File: src/rtl/pc_fetch_controller_pkg.sv
// Shared state encoding and default geometry for the PC fetch controller.
package pc_fetch_controller_pkg;

    localparam int          PC_W_DEF     = 16;
    localparam int          STEP_DEF     = 4;
    localparam logic [15:0] RESET_PC_DEF = 16'h0000;

    typedef enum logic [2:0] {
        S_IDLE  = 3'd0,
        S_FETCH = 3'd1,
        S_ISSUE = 3'd2,
        S_HALT  = 3'd3,
        S_FAULT = 3'd4
    } state_t;

endpackage

File: src/rtl/pc_fetch_controller_pc_next_sel.sv
// Next-PC selection: hold, sequential step, redirect, or hold-with-misalign flag.
// Purely combinational; only acts while an instruction is issued and not stalled.
module pc_fetch_controller_pc_next_sel
    import pc_fetch_controller_pkg::*;
#(
    parameter int PC_W = PC_W_DEF,
    parameter int STEP = STEP_DEF
) (
    input  state_t            state_i,
    input  logic              stall_i,
    input  logic              halt_req_i,
    input  logic              redirect_valid_i,
    input  logic [PC_W-1:0]   redirect_target_i,
    input  logic [PC_W-1:0]   pc_i,
    output logic [PC_W-1:0]   pc_next_o,
    output logic              misalign_o
);

    logic [PC_W-1:0] pc_seq;

    assign pc_seq = pc_i + PC_W'(STEP);

    always_comb begin
        pc_next_o  = pc_i;
        misalign_o = 1'b0;
        if (state_i == S_ISSUE && !stall_i) begin
            // Halt still advances so resume continues with the following instruction.
            if (halt_req_i) begin
                pc_next_o = pc_seq;
            end else if (redirect_valid_i) begin
                if (redirect_target_i[1:0] != 2'b00) begin
                    misalign_o = 1'b1;
                end else begin
                    pc_next_o = redirect_target_i;
                end
            end else begin
                pc_next_o = pc_seq;
            end
        end
    end

endmodule

File: src/rtl/pc_fetch_controller.sv
// PC sequencer: req/ack instruction fetch, issue with stall, redirect, halt and sticky fault.
// Two cycles per instruction with zero-wait memory; PC advances on the edge leaving ISSUE.
module pc_fetch_controller
    import pc_fetch_controller_pkg::*;
#(
    parameter int              PC_W     = PC_W_DEF,
    parameter logic [PC_W-1:0] RESET_PC = PC_W'(RESET_PC_DEF),
    parameter int              STEP     = STEP_DEF,
    parameter int              TIMEOUT  = 15
) (
    input  logic              clk,
    input  logic              rst,
    input  logic [PC_W-1:0]   pc_i,
    output logic [PC_W-1:0]   pc_next_o,
    output logic              imem_req_o,
    output logic [PC_W-1:0]   imem_addr_o,
    input  logic              imem_ack_i,
    output logic              instr_valid_o,
    input  logic              stall_i,
    input  logic              redirect_valid_i,
    input  logic [PC_W-1:0]   redirect_target_i,
    input  logic              halt_req_i,
    input  logic              resume_i,
    output logic              halted_o,
    output logic              fault_o
);

    localparam logic [7:0] TO_LAST = 8'(TIMEOUT - 1);

    state_t          state_q, state_d;
    logic [7:0]      cnt_q, cnt_d;
    logic [PC_W-1:0] sel_pc_next;
    logic            misalign;

    pc_fetch_controller_pc_next_sel #(
        .PC_W (PC_W),
        .STEP (STEP)
    ) u_pc_next_sel (
        .state_i           (state_q),
        .stall_i           (stall_i),
        .halt_req_i        (halt_req_i),
        .redirect_valid_i  (redirect_valid_i),
        .redirect_target_i (redirect_target_i),
        .pc_i              (pc_i),
        .pc_next_o         (sel_pc_next),
        .misalign_o        (misalign)
    );

    // The PC register has no reset, so it is loaded through pc_next while rst is high.
    assign pc_next_o   = rst ? RESET_PC : sel_pc_next;
    assign imem_addr_o = pc_i;

    always_ff @(posedge clk or posedge rst) begin
        if (rst) begin
            state_q <= S_IDLE;
            cnt_q   <= 8'd0;
        end else begin
            state_q <= state_d;
            cnt_q   <= cnt_d;
        end
    end

    always_comb begin
        state_d       = state_q;
        cnt_d         = cnt_q;
        imem_req_o    = 1'b0;
        instr_valid_o = 1'b0;
        halted_o      = 1'b0;
        fault_o       = 1'b0;
        unique case (state_q)
            S_IDLE: begin
                state_d = S_FETCH;
                cnt_d   = 8'd0;
            end
            S_FETCH: begin
                imem_req_o = 1'b1;
                if (imem_ack_i) begin
                    state_d = S_ISSUE;
                end else if (cnt_q == TO_LAST) begin
                    state_d = S_FAULT;
                end else begin
                    cnt_d = cnt_q + 8'd1;
                end
            end
            S_ISSUE: begin
                instr_valid_o = 1'b1;
                if (!stall_i) begin
                    if (halt_req_i) begin
                        state_d = S_HALT;
                    end else if (misalign) begin
                        state_d = S_FAULT;
                    end else begin
                        state_d = S_FETCH;
                        cnt_d   = 8'd0;
                    end
                end
            end
            S_HALT: begin
                halted_o = 1'b1;
                if (resume_i) begin
                    state_d = S_FETCH;
                    cnt_d   = 8'd0;
                end
            end
            S_FAULT: begin
                fault_o = 1'b1;
            end
            default: begin
                state_d = S_IDLE;
            end
        endcase
    end

endmodule

File: config.mk
export PLATFORM = asap7
export DESIGN_NAME = pc_fetch_controller
export DESIGN_NICKNAME = d
export VERILOG_FILES = /design/src/rtl/pc_fetch_controller_pkg.sv /design/src/rtl/pc_fetch_controller_pc_next_sel.sv /design/src/rtl/pc_fetch_controller.sv
export SDC_FILE = /design/constraint.sdc
export NUM_CORES = 1
export LEC_CHECK = 0
export BUFFER_PORTS_ARGS = -buffer_cell BUFx3_ASAP7_75t_R
export CAP_MARGIN = 20
export CORE_MARGIN = 1
export CORE_UTILIZATION = 30
export CORNER = TC
export CTS_BUF_LIST = BUFx16f_ASAP7_75t_R
export DETAILED_ROUTE_END_ITERATION = 7
export GPL_TIMING_DRIVEN = 0
export MAX_ROUTING_LAYER = M5
export PLACE_DENSITY_LB_ADDON = 0.05
export SLEW_MARGIN = 20
export SYNTH_ARGS = -nofsm -noshare
export SYNTH_HDL_FRONTEND = slang
export SYNTH_SLANG_ARGS = --single-unit
File: constraint.sdc
# times in ps, capacitances in fF
create_clock -name clk -period 360 [get_ports clk]
set_input_delay 18 -clock clk [delete_from_list [all_inputs] [get_ports clk]]
set_output_delay 18 -clock clk [all_outputs]
set_load 10 [all_outputs]
After elaboration in Yosys (flattened, before gate mapping)
Index checks and enable logic that the tools add are counted.
{"block": "classes", "muxes": 27, "eq_ne": 12, "bitwise_logic": 1, "order_cmp": 0, "n_div": 0, "reduce_logical": 7, "add_sub_neg": 2, "mul": 0, "n_shift": 0}
{"operator": "2-to-1 mux 16 bit", "count": 5}
{"operator": "2-to-1 mux 8 bit", "count": 6}
{"operator": "one-hot mux 8 bit (4 select lines)", "count": 1}
{"operator": "2-to-1 mux 3 bit", "count": 6}
{"operator": "adder 16 x 3 -> 16 bit, second input constant", "count": 1}
{"operator": "one-hot mux 3 bit (5 select lines)", "count": 1}
{"operator": "inequality test 2 bit, second input constant", "count": 6}
{"operator": "adder 8 x 1 -> 8 bit, second input constant", "count": 1}
{"operator": "equality test 8 x 4 -> 1 bit, second input constant", "count": 1}
{"operator": "2-to-1 mux 1 bit", "count": 8}
{"operator": "AND reduction 7 bit", "count": 1}
{"operator": "equality test 3 x 2 -> 1 bit, second input constant", "count": 2}
{"operator": "AND reduction 4 bit", "count": 1}
{"operator": "nonzero test 4 bit", "count": 1}
{"operator": "equality test 3 x 1 -> 1 bit, second input constant", "count": 1}
{"operator": "equality test 3 bit, second input constant", "count": 1}
{"operator": "zero test 3 bit", "count": 1}
{"operator": "inequality test 3 bit, second input constant", "count": 1}
{"operator": "nonzero test 2 bit", "count": 1}
{"operator": "logical AND 1 bit", "count": 1}
{"operator": "zero test 1 bit", "count": 1}
{"operator": "NOT 1 bit", "count": 1}
{"block": "word_totals", "mem_count": 0, "latch_bits": 0, "register_bits": 11, "rom_bits": 0, "ramBits": 0, "elab_cells": 51}

Depth between registers and ports, before layout
Gate-level depths: netlist of run 1.
{"block": "logic_depth", "word_depth": 9, "mapped_depth": 9, "mapped_depth_nobuf": 6}

Modules after synthesis
A second synthesis of run 1 with hierarchy kept.
{"block": "hier_totals", "cells_unflattened": 220, "area_unflattened_um2": 23.824}
{"mod": "pc_fetch_controller", "seq_area_each_um2": 4.170, "area_per_inst_um2": 14.740, "instances": 1, "cells_per_inst": 128}
{"mod": "pc_fetch_controller_pc_next_sel", "seq_area_each_um2": 0.000, "area_per_inst_um2": 9.083, "instances": 1, "cells_per_inst": 92}

Worst setup path before layout of run 1
OpenSTA, ideal clock, no wires.
{"block": "synth_path", "path_kind": "reg2out", "start": "register state_q[1]", "end": "output pc_next_o[5]", "setup_slack_ps": 39.0, "n_path_buf": 1, "t_arrival_ps": 303.0, "stages_incl_launch_ff": 7, "cell_sequence": "DFFASRHQNx1 INVx1 AND4x2 BUFx2 AND5x1 OR3x1 AND3x1"}
{"block": "synth_between", "elab_chain_cells": 4}
{"item": "start, declared", "line_no": "pc_fetch_controller.sv:30", "text": "state_t state_q, state_d;"}
{"item": "start signal, assigned", "line_no": "pc_fetch_controller.sv:58", "text": "state_q <= state_d;"}
{"item": "equality test 3 x 2 -> 1 bit", "line_no": "pc_fetch_controller_pc_next_sel.sv:26", "text": "if (state_i == S_ISSUE && !stall_i) begin"}
{"item": "logical AND 1 bit", "line_no": "pc_fetch_controller_pc_next_sel.sv:26"}
{"item": "2-to-1 mux 16 bit", "line_no": "pc_fetch_controller_pc_next_sel.sv:26"}
{"item": "2-to-1 mux 16 bit", "line_no": "pc_fetch_controller.sv:50", "text": "assign pc_next_o = rst ? RESET_PC : sel_pc_next;"}
{"item": "end, declared", "line_no": "pc_fetch_controller.sv:14", "text": "output logic [PC_W-1:0] pc_next_o,"}
Every way passes these cells.

Final worst setup path of run 1
{"block": "layout_path", "start": "register state_q[1]", "end": "output pc_next_o[12]"}
The elaborated chain is that of the path after synthesis.

==> summary.md, run 1 <==
| Metric | Value |
|---|---|
| Initial Util | `0.314` |
| Critical path startpoint | `state_q[1]` |
| Fraction of registers with async set/reset | `1.00` |
| DRC | `0` |
| Fmax | `2870 MHz` |
| Synth Register Bits | `11` |
| Crit path kind | `reg -> out` |
| WL/cell | `1.65 um` |
| PD cells | `10,700 mW/mm2` |
| Synth Instances | `186` |
| Gr usage total | `0.0834` |
| Vias | `2,045` |
| Rows | `29` |
| Worst Hold Depth | `4` |
| Clock slew at reported path FFs | `8 ps` |
| Area contributors post-synth | `DFFASRHQNx1, AO21x1, OA211x2` |
| Average cell area after synthesis | `0.106 um2` |
| Worst hold start | `imem_ack_i` |
| 1st-iter DRT viols | `43` |
| Worst slew pin tran | `82.3 ps` |
| Commonest non-fill, non-tap cell in the layout | `BUFx3` |
| Die Wd | `10.1 um` |
| Num Clock Sinks | `11` |
| WL M3 | `263 um` |
| Worst path slowest cell | `DFFASRHQNx1` |
| Post-DP Area | `28.3 um2` |
| YS warnings | `1` |
| Vias in the first global route | `1,970` |
| Setup-failing EPs final | `0` |
| Area Growth Syn to Fin | `48.7%` |
| Unrepaired setup endpoints after global routing | `no` |
| CTS tree | `built` |
| Slew headroom | `0.743` |
| Max stage delay on crit path | `63 ps` |
| Congestion Overflow GR | `0` |
| CTS root buf | `BUFx16f` |
| Post-route minimum period | `349 ps` |
| CP Max Fanout | `10` |
| Psw | `0.136 mW` |
| Critical Path Most Common Cell | `BUFx3` |
| Distinct cells, synth | `27` |
| Final hold vios | `0` |
| Commonest non-fill, non-tap cells in the layout | `BUFx3, INVx1, AO21x1` |
| Final clock skew | `1.07 ps` |
| Num CTS Buffers | `3` |
| Routability cong. | `0.544` |
| Period utilization | `0.969` |
| Die height | `10.1 um` |
| Max-slew violations | `0` |
| Share of cells above drive strength 1 | `0.511` |
| Routed WL | `547 um` |
| Post-DR vias/cell | `6.16` |
| Post-Syn Area | `19.8 um2` |
| Global-route wire length before repair | `865 um` |
| Clock Power Share | `0.237` |
| Max Cap Viol | `0` |
| Largest net degree at the start of global routing | `21` |
| Dpl ws | `15.3 ps` |
| Overall die area | `102 um2` |
| ANT cells | `0` |
| Main synth FF type | `DFFASRHQNx1` |
| M4 Wirelength | `42 um` |
| M2 wire length | `194 um` |
| Yosys top cell by area | `DFFASRHQNx1` |
| # IOs | `75` |
| Post-Route Setup TNS | `0 ps` |
| P_leak | `26.1 nW` |
| Sequential power share | `0.130` |
| Critical path data arrival time | `331 ps` |
| Layout Nets | `314` |
| Hold buffer count at cts | `0` |
| Share of the synthesized area in the top cell type | `0.211` |
| Setup crit start kind | `flop` |
| Longest Clk Path Bufs | `2` |
| WP data required | `342 ps` |
| Status | `complete, no violations` |
| Worst-path cell chain | `INVx2, AND4x2, BUFx3, AND3x2, OR2x2, AO21x1, OA211x2, BUFx3` |
| Setup ws final | `11.1 ps` |
| Worst-Skew Late Latency | `35 ps` |
| Worst hold-check path type | `in -> reg` |
| Router iterations before antenna repair | `3` |
| Worst setup EP type | `output port` |
| Worst-case reg-to-reg path depth | `9` |
| Sw frac | `0.431` |
| Maximum VDD drop | `2700 uV` |
| PortBufs | `73` |
| H-tree depth | `1` |
| Core area | `63.0 um2` |
| Filler cells | `376` |
| Comb power frac | `0.632` |
| Post-route cell area | `29.5 um2` |
| Reg2Reg Launch Point | `state_q[0]` |
| Antenna Nets Post-Route | `0` |
| Detailed Place HPWL | `447 um` |
| Seq/Total Area, Yosys | `0.211` |
| Int Pwr | `0.179 mW` |
flip-flops by register name (all words and copies together), names as in the netlist:
register  count
cnt_q         8
state_q       3
critical path, delay by kind of cell (launching register included):
kind | cells | cell delay (ps)
flops | 1 | 63
simple gates | 3 | 107
compound gates | 2 | 45
buf+inv | 3 | 78
metrics by stage:
stage	power (mW)	cells	utilization	hold WS, ps
final	0.315	332	0.467	35.5
after global placement	0.238	327	0.449	65.3
after floorplan	0.197	196	-	53.2
after global routing	0.325	332	0.467	35.8
after CTS	0.316	332	0.467	34.2
after detailed placement	0.238	327	0.449	66.1
path summary, 6_finish.rpt:
| path | endpoint | slack [ps] |
|---|---|---|
| worst min-delay path | state_q[2] | 36 |
| worst min register to register | cnt_q[5] | 66 |
| worst max register to register | cnt_q[7] | 37 |
| max in group asynchronous | cnt_q[3] | 292 |
| worst max-delay path | pc_next_o[12] | 11 |
| min in group asynchronous | cnt_q[7] | 43 |
power groups by stage:
stage                     clock network [mW]  logic [mW]  registers (mW)
final                                 0.0747       0.199          0.0410
after global routing                  0.0772       0.207          0.0415
after CTS                             0.0755       0.200          0.0410
after detailed placement                   0       0.196          0.0421
after global placement                     0       0.196          0.0421
after floorplan                            0       0.156          0.0412
cell usage after synthesis (2+ instances only):
master       instances
INVx1               23
AND4x1               7
OR2x2                3
DFFASRHQNx1         11
AND3x1              15
AO32x1               5
NOR2x1               8
AO21x1              20
OA211x2             12
AND4x2               2
AND2x2               7
OAI21x1              3
NAND2x1              8
BUFx6f               3
OA21x2              12
AOI21x1              4
AND5x1               6
BUFx2               19
OR3x1               10
what timing repair did:
| item | CTS | global route |
|---|---|---|
| resized for setup | 2 | 1 |
| setup buffers | 1 | 0 |
| endpoints found under the setup margin | 11 | 6 |
final cells by class:
type | count | area, um2 | area share
Tap cell | 58 | 1.69 | 0.0574
Clock buffer | 3 | 0.962 | 0.0327
Timing Repair Buffer | 74 | 6.47 | 0.220
Sequential cell | 11 | 4.17 | 0.142
Buffer | 23 | 1.92 | 0.0653
Inverter | 23 | 1.02 | 0.0347
Clock inverter | 1 | 0.0437 | 0.00149
Multi-Input combinational cell | 128 | 12.7 | 0.431
Tie cell | 11 | 0.481 | 0.0163
kinds of logic (layout without fill, tap and decap cells):
kind of cell	Yosys count	count (layout)	synth area share
AND/OR/NAND/NOR	71	71	0.341
AO/OA/AOI/OAI	57	57	0.299
buffers and inverters	46	124	0.147
flip-flops	11	11	0.211
other	1	11	0.00221
routing by layer:
metal	part of all wire	global-route usage	vias up
M1	-	-	824
M5	0.086	0.0313	0
M2	0.35	0.128	1058
M7	0	-	-
M4	0.077	0.0203	52
M3	0.48	0.132	111
M6	0	-	0
No activity file was read; power rests on OpenSTA's default activity.
==> run 2, diff against run 1 <==
--- a/config.mk
+++ b/config.mk
@@ -5,7 +5,7 @@
 export SDC_FILE = /design/constraint.sdc
 export NUM_CORES = 1
 export LEC_CHECK = 0
-export BUFFER_PORTS_ARGS = -buffer_cell BUFx3_ASAP7_75t_R
+export BUFFER_PORTS_ARGS = -buffer_cell BUFx2_ASAP7_75t_R
 export CAP_MARGIN = 20
 export CORE_MARGIN = 1
 export CORE_UTILIZATION = 30
==> run 2 against run 1 <==
Count of clock-buffer cells in the layout is the same; non-clock buffer count unchanged; sequential power barely moved; combinational power is 3% lower; global-route usage fell by 0.17 points; core utilization fell by 1.5 points; sequential cell count did not move; final cell count is the same; sequential share of layout area rose by 0.46 points; total power decreased by 1.7%; critical endpoint is now pc_next_o[10]; largest cell class unchanged.
==> summary.md, run 2 (synthesized netlist as in run 1, its figures left out) <==
| Metric | Value |
|---|---|
| ANT cells | `0` |
| Largest net degree at the start of global routing | `21` |
| Routed WL | `539 um` |
| Vias in the first global route | `1,964` |
| Commonest non-fill, non-tap cell in the layout | `BUFx2` |
| Post-route minimum period | `351 ps` |
| Congestion Overflow GR | `0` |
| Crit path buffers/inverters | `3` |
| Worst setup EP type | `output port` |
| Critical path data arrival time | `333 ps` |
| PortBufs | `73` |
| Global-route wire length before repair | `856 um` |
| P_leak | `23.7 nW` |
| Worst-Skew Late Latency | `35 ps` |
| Clock slew at reported path FFs | `8 ps` |
| Largest regs | `cnt_q: 8 flops, state_q: 3 flops` |
| # IOs | `75` |
| Status | `complete, no violations` |
| Worst hold-check path type | `in -> reg` |
| Commonest non-fill, non-tap cells in the layout | `BUFx2, INVx1, AO21x1` |
| M4 Wirelength | `42 um` |
| Area Growth Syn to Fin | `44.1%` |
| Maximum VDD drop | `3080 uV` |
| Max-slew violations | `0` |
| Rows | `29` |
| Routability cong. | `0.555` |
| Final clock skew | `1.36 ps` |
| CTS tree | `built` |
| Largest Register | `cnt_q` |
| 1st-iter DRT viols | `45` |
| Worst path slowest cell | `DFFASRHQNx1` |
| Post-DP Area | `27.3 um2` |
| Max Cap Viol | `0` |
| Fmax | `2850 MHz` |
| CTS root buf | `BUFx16f` |
| Crit path kind | `reg -> out` |
| CP top delay family | `simple AND/OR/NAND/NOR gates` |
| H-tree depth | `1` |
| Num CTS Buffers | `3` |
| Max stage delay on crit path | `64 ps` |
| DRC | `0` |
| Setup crit start kind | `flop` |
| Max FFs per register | `8` |
| M2 wire length | `195 um` |
| Worst slew pin tran | `81.4 ps` |
| WL/cell | `1.62 um` |
| Unrepaired setup endpoints after global routing | `yes` |
| WP data required | `342 ps` |
| Overall Power | `0.310 mW` |
| Critical Path Most Common Cell | `BUFx3` |
| Fin Hold WS | `37.6 ps` |
| Initial Util | `0.314` |
| Gr usage total | `0.0817` |
| Die Wd | `10.1 um` |
| Detailed Place HPWL | `440 um` |
| Post-DR vias/cell | `6.19` |
| Overall die area | `102 um2` |
| Antenna Nets Post-Route | `0` |
| Core area | `63.0 um2` |
| Setup-failing EPs final | `0` |
| Die height | `10.1 um` |
| CP Max Fanout | `10` |
| Worst-path cell chain | `INVx2, AND4x2, BUFx3, AND3x2, OR2x2, NAND2x1, OA211x2, BUFx3` |
| Layout Nets | `314` |
| Router iterations before antenna repair | `2` |
| Slew headroom | `0.746` |
| Longest Clk Path Bufs | `2` |
| Num Clock Sinks | `11` |
| WL M3 | `251 um` |
| Period utilization | `0.976` |
| Post-route cell area | `28.5 um2` |
| Vias | `2,056` |
| Share of cells above drive strength 1 | `0.518` |
| PD cells | `10,900 mW/mm2` |
| Final hold vios | `0` |
run 2: final timing paths:
check	start	to	slack, ps	cells after the start
max in group asynchronous	rst	state_q[0]	293	3
worst max-delay path	state_q[1]	pc_next_o[10]	9	8
worst min-delay path	imem_ack_i	state_q[2]	38	4
worst min register to register	cnt_q[5]	cnt_q[5]	64	1
worst max register to register	state_q[0]	cnt_q[7]	38	9
min in group asynchronous	rst	cnt_q[4]	41	3
run 2: area by class of cell:
class | instances | area (um2)
tie cells | 11 | 0.481
well taps | 58 | 1.69
fillers | 386 | 34.5
flip-flops and latches | 11 | 4.17
plain buffers | 23 | 1.92
multi-input cells | 128 | 12.7
inverters | 23 | 1.02
clock buffers | 3 | 0.962
repair buffers | 74 | 5.48
clock inverters | 1 | 0.0583
run 2: metrics by stage:
step	setup TNS, ps	std cells	utilization	worst slack (ps)
floorplan	0	196	-	39.0
global placement	0	327	0.433	8.20
detailed placement	0	327	0.433	8.59
CTS	0	332	0.451	3.80
global route	-1.02	332	0.453	-1.02
finish	0	332	0.453	8.81
run 2: tightest hold or removal path: stages:
cell and delay (ps):
BUFx2 15, INVx1 8, AO21x1 20, OA21x2 23
run 2: routing by layer:
layer	vias up	share of wire	global-route usage
M2	1072	0.36	0.131
M3	108	0.47	0.129
M6	0	0	-
M7	-	0	-
M1	824	-	-
M4	52	0.078	0.0154
M5	0	0.091	0.0296
run 2: repair_timing:
item | in CTS | in global routing
cloned | 0 | 0
hold buffers | 0 | 0
resized for setup | 4 | 5
setup buffers | 1 | 0
endpoints found under the setup margin | 11 | 6
run 2: where the power goes:
group	switching (mW)	internal, mW	leakage, nW	total [mW]
Sequential	0.00577	0.0352	1.65	0.0410
Clock	0.0179	0.0582	1.59	0.0761
Combinational	0.113	0.0795	20.5	0.193
Total	0.137	0.173	23.7	0.310
==> run 3, diff against run 2 <==
--- a/config.mk
+++ b/config.mk
@@ -8,7 +8,7 @@
 export BUFFER_PORTS_ARGS = -buffer_cell BUFx2_ASAP7_75t_R
 export CAP_MARGIN = 20
 export CORE_MARGIN = 1
-export CORE_UTILIZATION = 30
+export CORE_UTILIZATION = 48
 export CORNER = TC
 export CTS_BUF_LIST = BUFx16f_ASAP7_75t_R
 export DETAILED_ROUTE_END_ITERATION = 7
==> run 3 against run 2 <==
Worst setup slack lost 1.5 ps; die area shrank 31%; worst hold slack lost 0.83 ps; sequential power grew 1%; count of clock-buffer cells in the layout is the same; register-to-register slack lost 2 ps; clock skew shrank 0.23 ps; largest power group unchanged; highest routed layer unchanged.
==> summary.md, run 3 (synthesized netlist as in run 1, its figures left out) <==
| Metric | Value |
|---|---|
| Status | `complete, no violations` |
| Post-route cell area | `28.2 um2` |
| Num CTS Buffers | `3` |
| Post-Route Setup TNS | `0 ps` |
| WL M3 | `225 um` |
| CP Max Fanout | `10` |
| Longest Clk Path Bufs | `2` |
| Filler cells | `259` |
| Router iterations before antenna repair | `3` |
| Global-route wire length before repair | `830 um` |
| Commonest non-fill, non-tap cells in the layout | `BUFx2, INVx1, AO21x1` |
| Initial Util | `0.500` |
| Num Clock Sinks | `11` |
| CTS tree | `built` |
| Overall die area | `70.9 um2` |
| PD cells | `10,900 mW/mm2` |
| Worst Hold Depth | `4` |
| Worst-Skew Late Latency | `35 ps` |
| Commonest non-fill, non-tap cell in the layout | `BUFx2` |
| Area Growth Syn to Fin | `42.3%` |
| Largest net degree at the start of global routing | `21` |
| Slew headroom | `0.749` |
| Routability cong. | `0.559` |
| Final clock skew | `1.13 ps` |
| Crit path kind | `reg -> out` |
| Worst hold start | `imem_ack_i` |
| Routed WL | `502 um` |
| WL/cell | `1.57 um` |
| Gr usage total | `0.117` |
| Top layer in use | `M5` |
| ANT cells | `0` |
| Fin Hold WS | `36.8 ps` |
| Utilization after layout | `0.712` |
| Setup-failing EPs final | `0` |
| Antenna Nets Post-Route | `0` |
| Reg-to-reg endpoint | `cnt_q[7]` |
| Post-DR vias/cell | `6.40` |
| Max-slew violations | `0` |
| P_leak | `23.7 nW` |
| Die Wd | `8.42 um` |
| Share of cells above drive strength 1 | `0.515` |
| Worst setup EP type | `output port` |
| M4 Wirelength | `54 um` |
| Area of the multi-input gates | `12.7 um2` |
| H-tree depth | `1` |
| Max FFs per register | `8` |
| Post-DP Area | `26.9 um2` |
| Unrepaired setup endpoints after global routing | `no` |
| Largest regs | `cnt_q: 8 flops, state_q: 3 flops` |
| Rows | `23` |
| Worst slew pin tran | `80.3 ps` |
| Final hold vios | `0` |
| WP data required | `342 ps` |
| DRC | `0` |
| Largest Register | `cnt_q` |
| 1st-iter DRT viols | `27` |
| Sequential standard cell area | `4.17 um2` |
| Vias in the first global route | `1,925` |
| Critical path data arrival time | `335 ps` |
| Worst-case reg-to-reg path depth | `9` |
| # IOs | `75` |
| Maximum VDD drop | `6030 uV` |
| Min-Delay Endpoint | `state_q[2]` |
| Detailed Place HPWL | `414 um` |
| Worst hold-check path type | `in -> reg` |
| CTS root buf | `BUFx16f` |
| M2 wire length | `188 um` |
| Period utilization | `0.980` |
| Die height | `8.42 um` |
| Setup crit start kind | `flop` |
| Fmax | `2840 MHz` |
| Core area | `39.6 um2` |
| Layout Nets | `314` |
| Congestion Overflow GR | `0` |
| Post-route minimum period | `353 ps` |
| Reg2Reg Launch Point | `state_q[0]` |
| R2r setup slk | `37 ps` |
| Clock slew at reported path FFs | `8 ps` |
| PortBufs | `73` |
| Vias | `2,048` |
| Max Cap Viol | `0` |
==> run 3: cell count changes in the layout (fill, tap and decap cells not counted) <==
| cell | delta |
|---|---|
| BUFx2 | +1 |
| INVx2 | -1 |
| BUFx4f | +1 |
| INVx1 | +1 |
| BUFx3 | -2 |
==> run 3: what timing repair did <==
action	CTS	global route
gates cloned	0	0
endpoints found under the setup margin	11	6
hold buffers	0	0
resized for setup	4	5
setup buffers	1	0
==> run 3: how the worst max path moves through the flow <==
stage                    start            end  slack (ps)  depth (start not counted)
finish              state_q[1]   pc_next_o[6]           7                          7
global route        state_q[1]  pc_next_o[10]         0.6                          8
CTS                 state_q[1]  pc_next_o[10]           5                          8
detailed placement  state_q[1]  pc_next_o[12]          10                          8
global placement    state_q[1]  pc_next_o[12]           9                          8
floorplan           state_q[1]   pc_next_o[5]          39                          6
==> run 3: power breakdown <==
part	internal [mW]	switching, mW
clock network	0.0580	0.0170
registers	0.0352	0.00611
logic	0.0795	0.112
==> run 3: critical path, stage by stage (launching register included) <==
cell	delay [ps]
DFFASRHQNx1	65
INVx2	20
AND4x2	42
BUFx4f	28
AND5x1	54
AO32x1	29
OA21x2	21
BUFx2	37
==> run 3: layout make-up <==
cell class,count,area share
Multi-Input combinational cell,128,0.452
Timing Repair Buffer,74,0.194
Sequential cell,11,0.148
Buffer,23,0.0693
Tap cell,46,0.0476
Inverter,23,0.0362
Clock buffer,3,0.0341
Tie cell,11,0.0171
Clock inverter,1,0.00155
==> run 3: routing by layer <==
metal,vias up,track usage
M1,824,-
M3,154,0.166
M4,43,0.0312
M7,-,-
M6,0,-
M5,0,0.0403
M2,1027,0.203
==> run 3: stage by stage <==
step,total power [mW],worst slack [ps],instances
2_1_floorplan,0.197,39.0,196
3_3_place_gp,0.229,9.00,315
3_5_place_dp,0.229,10.3,315
4_1_cts,0.308,4.99,320
5_1_grt,0.318,0.627,320
6_report,0.308,7.34,320
